<file path="src/rtl/demux_l2.sv">
// demux_l2: receive-side 1:2 lane demultiplexer.
// Locks lane phase on the first valid byte, then splits slots by parity.
module demux_l2 #(
  parameter int WIDTH = 8
) (
  input  logic             clk_4f,
  input  logic             reset_L,
  input  logic [WIDTH-1:0] data_000,
  input  logic             valid_000,
  output logic [WIDTH-1:0] data_00,
  output logic             valid_00,
  output logic [WIDTH-1:0] data_11,
  output logic             valid_11,
  output logic             pair_valid,
  output logic             locked
);

  typedef enum logic {SEARCH, LOCKED} state_t;

  state_t           r_state, w_state;
  logic             r_sel, w_sel;
  logic             r_first_ok, w_first_ok;
  logic [WIDTH-1:0] r_d00, w_d00;
  logic [WIDTH-1:0] r_d11, w_d11;
  logic             r_v00, w_v00;
  logic             r_v11, w_v11;
  logic             r_pv, w_pv;
  logic             r_locked, w_locked;

  always_ff @(posedge clk_4f or negedge reset_L) begin
    if (!reset_L) begin
      r_state    <= SEARCH;
      r_sel      <= 1'b0;
      r_first_ok <= 1'b0;
      r_d00      <= '0;
      r_d11      <= '0;
      r_v00      <= 1'b0;
      r_v11      <= 1'b0;
      r_pv       <= 1'b0;
      r_locked   <= 1'b0;
    end else begin
      r_state    <= w_state;
      r_sel      <= w_sel;
      r_first_ok <= w_first_ok;
      r_d00      <= w_d00;
      r_d11      <= w_d11;
      r_v00      <= w_v00;
      r_v11      <= w_v11;
      r_pv       <= w_pv;
      r_locked   <= w_locked;
    end
  end

  always_comb begin
    w_state    = r_state;
    w_sel      = r_sel;
    w_first_ok = r_first_ok;
    w_d00      = r_d00;
    w_d11      = r_d11;
    w_v00      = r_v00;
    w_v11      = r_v11;
    w_pv       = 1'b0;
    w_locked   = r_locked;
    unique case (r_state)
      SEARCH: begin
        w_sel = 1'b0;
        if (valid_000) begin
          w_d00      = data_000;
          w_v00      = 1'b1;
          w_first_ok = 1'b1;
          w_sel      = 1'b1;
          w_locked   = 1'b1;
          w_state    = LOCKED;
        end
      end
      LOCKED: begin
        // selector free-runs so idle gaps never shift the phase
        w_sel = ~r_sel;
        if (!r_sel) begin
          w_v00      = valid_000;
          w_first_ok = valid_000;
          if (valid_000) w_d00 = data_000;
        end else begin
          w_v11 = valid_000;
          w_pv  = r_first_ok & valid_000;
          if (valid_000) w_d11 = data_000;
        end
      end
      default: w_state = SEARCH;
    endcase
  end

  assign data_00    = r_d00;
  assign valid_00   = r_v00;
  assign data_11    = r_d11;
  assign valid_11   = r_v11;
  assign pair_valid = r_pv;
  assign locked     = r_locked;

endmodule
</file>
<file path="config.mk">
export PLATFORM = asap7
export DESIGN_NAME = demux_l2
export DESIGN_NICKNAME = d
export VERILOG_FILES = /design/src/rtl/demux_l2.sv
export SDC_FILE = /design/constraint.sdc
export NUM_CORES = 1
export LEC_CHECK = 0
export ABC_AREA = 1
export BUFFER_PORTS_ARGS = -buffer_cell BUFx4_ASAP7_75t_R
export CORE_MARGIN = 0.5
export CORE_UTILIZATION = 25
export CORNER = TC
export DETAILED_ROUTE_END_ITERATION = 7
export GPL_ROUTABILITY_DRIVEN = 0
export PLACE_DENSITY = 0.53
export SLEW_MARGIN = 5
export SYNTH_ARGS = -nofsm -noshare
export SYNTH_HDL_FRONTEND = slang
export SYNTH_SLANG_ARGS = --single-unit
</file>
<file path="constraint.sdc">
# times in ps, capacitances in fF
create_clock -name clk_4f -period 232 [get_ports clk_4f]
set_input_delay 11.6 -clock clk_4f [delete_from_list [all_inputs] [get_ports clk_4f]]
set_output_delay 11.6 -clock clk_4f [all_outputs]
set_load 1 [all_outputs]
</file>
* After elaboration in Yosys (flattened, before gate mapping)
Index checks and enable logic that the tools add are counted.
** Operators by class
- Bitwise logic cells :: 3
- Reduce and logical (&&, ||, !) cells :: 4
- Eq/ne operators :: 2
- Muxes and demuxes :: 11
** Operators by type and width (number)
- two-way mux 8 bit :: 2
- one-hot mux 8 bit (2 select lines) :: 1
- two-way mux 1 bit :: 6
- AND reduction 2 bit :: 3
- inequality test 2 bit (second input constant) :: 2
- one-hot mux 1 bit (2 select lines) :: 2
- AND reduction 3 bit :: 1
- inverter 1 bit :: 2
- bitwise AND 1 bit :: 1
** Storage, ports and cells
- Logic and storage cells :: 28
- Output and inout bits :: 20
- Input port bits :: 11
- Register bits after elaboration :: 22

* Depth between registers and ports, before layout
- Depth after elaboration :: 3
- Gate-level depth with buffers :: 4
- Mapped depth without buffers :: 4

* Least setup slack after synthesis
OpenSTA, ideal clock, no wires.
- Path type :: register to register
- From :: register r_state
- To :: register r_d11[4] (netlist: data_11[4])
- Data required time :: 210.6 ps
- Library setup time :: 21.4 ps
- Clock period less this slack :: 192.2 ps
- Stages on the path, launching flop included :: 5
- Path slack :: 39.8 ps
- Buffers on the path :: 1
- Arrival time :: 170.9 ps
- Cell sequence :: DFFASRHQNx1 > NOR2x2 > BUFx12f > NAND3x1 > NAND2x2
** On the way
- Cells in the longest elaborated chain, start to end :: 1
** Ends and longest elaborated chain
- start, declared :: line 20 : state_t r_state, w_state;
- start signal, assigned :: line 42 : r_state <= w_state;
- AND reduction 3 bit (no source line)
- end signal, assigned :: line 46 : r_d11 <= w_d11;
- end, declared :: line 24 : logic [WIDTH-1:0] r_d11, w_d11;
Every way passes these cells.
A chain may end at the register's enable or synchronous reset.

* Final worst setup path
- From :: register r_state
- To :: register r_d00[4] (netlist: data_00[4])
** On the way
- Cells in the longest elaborated chain, start to end :: 2
- Elaborated cells on any way between the ends :: 3
- Those cells by class :: 1 x eq/ne; 1 x mux; 1 x bitwise
** Ends and longest elaborated chain
- inverter 1 bit (no source line)
- one-hot mux 8 bit (2 select lines) :: line 64 : unique case (r_state)
- end signal, assigned :: line 45 : r_d00 <= w_d00;
- end, declared :: line 23 : logic [WIDTH-1:0] r_d00, w_d00;
Parallel ways exist; a longest one is shown, timed or not.

==> impl_summary.txt <==
----------------------------------------------------
[Routing]
  M2 wire length ... 101 µm
  Initial detailed-routing violation count ... 23
  Routed wire per std cell ... 1.18 µm
  Post-route ant nets ... 0
  Detailed-route DRC error count ... 0
  Vias after detailed routing ... 1075
  Vias/cell ... 4.67
  First-pass DRT Iterations ... 2
  Detail Route M4 WL ... 12 µm
  Total length of routed M3 wires ... 137 µm
  Total length of routed wires ... 271 µm

[Clock tree]
  Clock root cell ... BUFx2_ASAP7_75t_R
  TritonCTS buffer count ... 3
  Clock tree from TritonCTS ... built
  H-tree lvl count ... 1
  Sinks on the clock net ... 22
  Clock latency of the later-clocked register in the worst-skew pair ... 47 ps
  Post-cts repair resize count ... 0
  Number of buffers on the longest clock path ... 2
  Clk pin slew, worst setup/hold paths ... 37 ps

[Floorplanning]
  Core Area ... 63.0 µm²
  Site Rows ... 29
  Initial Util ... 26.3%
  Die Width ... 9.14 µm
  Die boundary height ... 9.14 µm
  Overall die area ... 83.4 µm²
  Number of ports placed on the die boundary ... 31

[Synth]
  Biggest area consumer among synthesized cells ... DFFASRHQNx1_ASAP7_75t_R
  Most used flip-flop cell after synthesis ... DFFASRHQNx1_ASAP7_75t_R
  Cell types with the largest area share after synthesis ... DFFASRHQNx1_ASAP7_75t_R, OAI21x1_ASAP7_75t_R, INVx1_ASAP7_75t_R
  Yosys warnings ... 1
  Proportion of netlist area held by the largest area contributor ... 50.4%
  Post-synthesis register bit count ... 22
  Seq/Total Area, Yosys ... 50.4%
  Mapped Area ... 16.5 µm²
  Share of synthesized registers carrying an async set or reset ... 100%
  Synthesized area divided by synthesized cell count ... 0.152 µm²
  Synth cell count leaders ... INVx1_ASAP7_75t_R, OAI21x1_ASAP7_75t_R, DFFASRHQNx1_ASAP7_75t_R
  Most numerous cell in the Yosys netlist ... INVx1_ASAP7_75t_R
  Cell variety after synth ... 15
  Number of standard cells after synthesis ... 109

[Critical path]
  Critical path endpoint category ... flop
  Critical-path maximum fanout ... 9
  Critical Path End ... data_00[4]$_DFFE_PN0P_
  R2R cell count ... 3
  Setup CP Type ... reg2reg
  R2R Path End ... data_00[4]$_DFFE_PN0P_
  Worst Path Required ... 260 ps
  CP startpoint ... r_state$_DFF_PN0_
  Crit path launch type ... flop
  Worst R2R Start ... r_state$_DFF_PN0_
  Worst R2R Setup Slack ... 22 ps
  Arrival time of data at the critical path endpoint ... 237 ps

[Global routing]
  M2 global-route usage ... 9.17%
  Number of global-route vias before repair ... 1117
  Largest net degree at the start of global routing ... 23
  M4 GRT Util ... 0.960%
  Layer with the highest usage ... M2
  Global-route usage over all layers ... 4.55%
  GR Overflow Total ... 0
  Fraction of M3 tracks used by global routing ... 9.09%
  First-pass GRT wire length ... 490 µm

[STA]
  Final setup viols ... 0
  Slew @ Worst Pin ... 98.7 ps
  Largest clock skew in the final design ... 4.68 ps
  Final worst path period need ... 210 ps
  Tightest hold margin ... 1.99 ps
  Number of hold-slack violations in the final timing report ... 0
  Top achievable clock speed ... 4770 MHz
  Count of final max-slew check failures ... 0
  Setup repair after global routing missed its margin ... false
  Setup Total Neg Slack ... 0 ps
  Share of the clock period used by the worst path ... 90.4%
  Slew margin rel. ... 69.1%

[Power]
  Leakage Power ... 0.0135 µW
  Total power per unit cell area ... 13100 mW/mm²
  IR Drop Worst-Case VDD ... 2260 µV
  Post-layout power ... 296 µW

[Cells and area]
  Ratio of cells with drive above 1 in the final layout ... 29.7%
  Growth of design area from synthesis to finish ... 36.8%
  Final #Nets ... 185
  Antenna cells ... 0
  Fillers ... 322

[Outcome]
  Result of the run ... finished clean

[Place]
  Detailed placer's ending HPWL ... 213 µm
  Count of buffers inserted at the top-level ports ... 30

[Hold path]
  Startpoint of the tightest hold check path ... data_000[5]
  Worst min-delay path category ... in2reg

[Flow run]
  Number of maximum-capacitance constraint violations ... 0

----------------------------------------------------
-- worst max-delay path: stages, from the launching register on --
cell	delay (ps)
DFFASRHQNx1_ASAP7_75t_R	77
INVx1_ASAP7_75t_R	29
AO21x1_ASAP7_75t_R	59
OAI21x1_ASAP7_75t_R	22
-- cells by family after synthesis --
family,count (synthesis),share of synthesized area (%)
flops,22,50.4
other cells,1,0.264
compound gates,28,19.4
buf+inv,36,13.4
simple gates,22,16.6
-- worst min path at each step --
stage                             end  cells after the start
6_report       data_00[5]$_DFFE_PN0P_                      4
5_1_grt        data_00[7]$_DFFE_PN0P_                      4
4_1_cts        data_00[6]$_DFFE_PN0P_                      4
3_5_place_dp   data_11[3]$_DFFE_PN0P_                      1
3_3_place_gp   data_00[4]$_DFFE_PN0P_                      1
2_1_floorplan  data_00[0]$_DFFE_PN0P_                      0
-- state kept, by name, indices dropped and copies added (netlist names) --
signal,count
data_11,8
data_00,8
pair_valid,1
locked,1
r_state,1
valid_11,1
r_sel,1
valid_00,1
-- stage by stage --
step | util (%) | std cells | instance area, µm² | setup slack [ps]
after CTS | 35.9 | 230 | 22.6 | 21.4
final | 35.9 | 230 | 22.6 | 22.3
after detailed placement | 34.4 | 217 | 21.7 | 25.2
after floorplan | - | 130 | 17.5 | 39.8
after global placement | 34.4 | 217 | 21.7 | 27.0
after global routing | 35.9 | 230 | 22.6 | 14.3
-- cell type report --
type                            instances  area, µm²  share of cell area (%)
Timing Repair Buffer                   43       4.05                    17.9
Tie cell                               22      0.962                    4.25
Inverter                               32       1.43                    6.31
Clock buffer                            3      0.219                   0.966
Tap cell                               58       1.69                    7.47
Multi-Input combinational cell         50       5.95                    26.3
Sequential cell                        22       8.34                    36.8
-- timing repair --
| action | 4_1_cts | 5_1_grt |
|---|---|---|
| hold buffers | 10 | 0 |
| hold endpoints to repair | 38 | 0 |
| setup buffers | 0 | 0 |
-- metal layers --
layer | share of wire [%] | vias to the layer above
M1 | - | 430
M2 | 37 | 569
M3 | 51 | 50
M4 | 4.4 | 26
M5 | 7.4 | 0
M6 | 0 | 0
M7 | 0 | -
-- cell usage in the layout (no fill, tap or decap) --
cell                      n
BUFx4_ASAP7_75t_R        30
BUFx2_ASAP7_75t_R        13
NAND2x1_ASAP7_75t_R       8
OAI21x1_ASAP7_75t_R      26
TIEHIx1_ASAP7_75t_R      22
BUFx3_ASAP7_75t_R         3
NOR2x1_ASAP7_75t_R        2
NAND2x2_ASAP7_75t_R       2
NAND3x1_ASAP7_75t_R       8
NOR2x2_ASAP7_75t_R        2
DFFASRHQNx1_ASAP7_75t_R  22
AO21x1_ASAP7_75t_R        2
INVx1_ASAP7_75t_R        31
INVx3_ASAP7_75t_R         1
-- report_power, final --
part	internal, µW	leakage (µW)	switching [µW]
clock network	13.6	0.000205	32.0
registers	120	0.00378	8.08
logic	57.6	0.00956	64.6
Power figures use the tool's default switching activity.
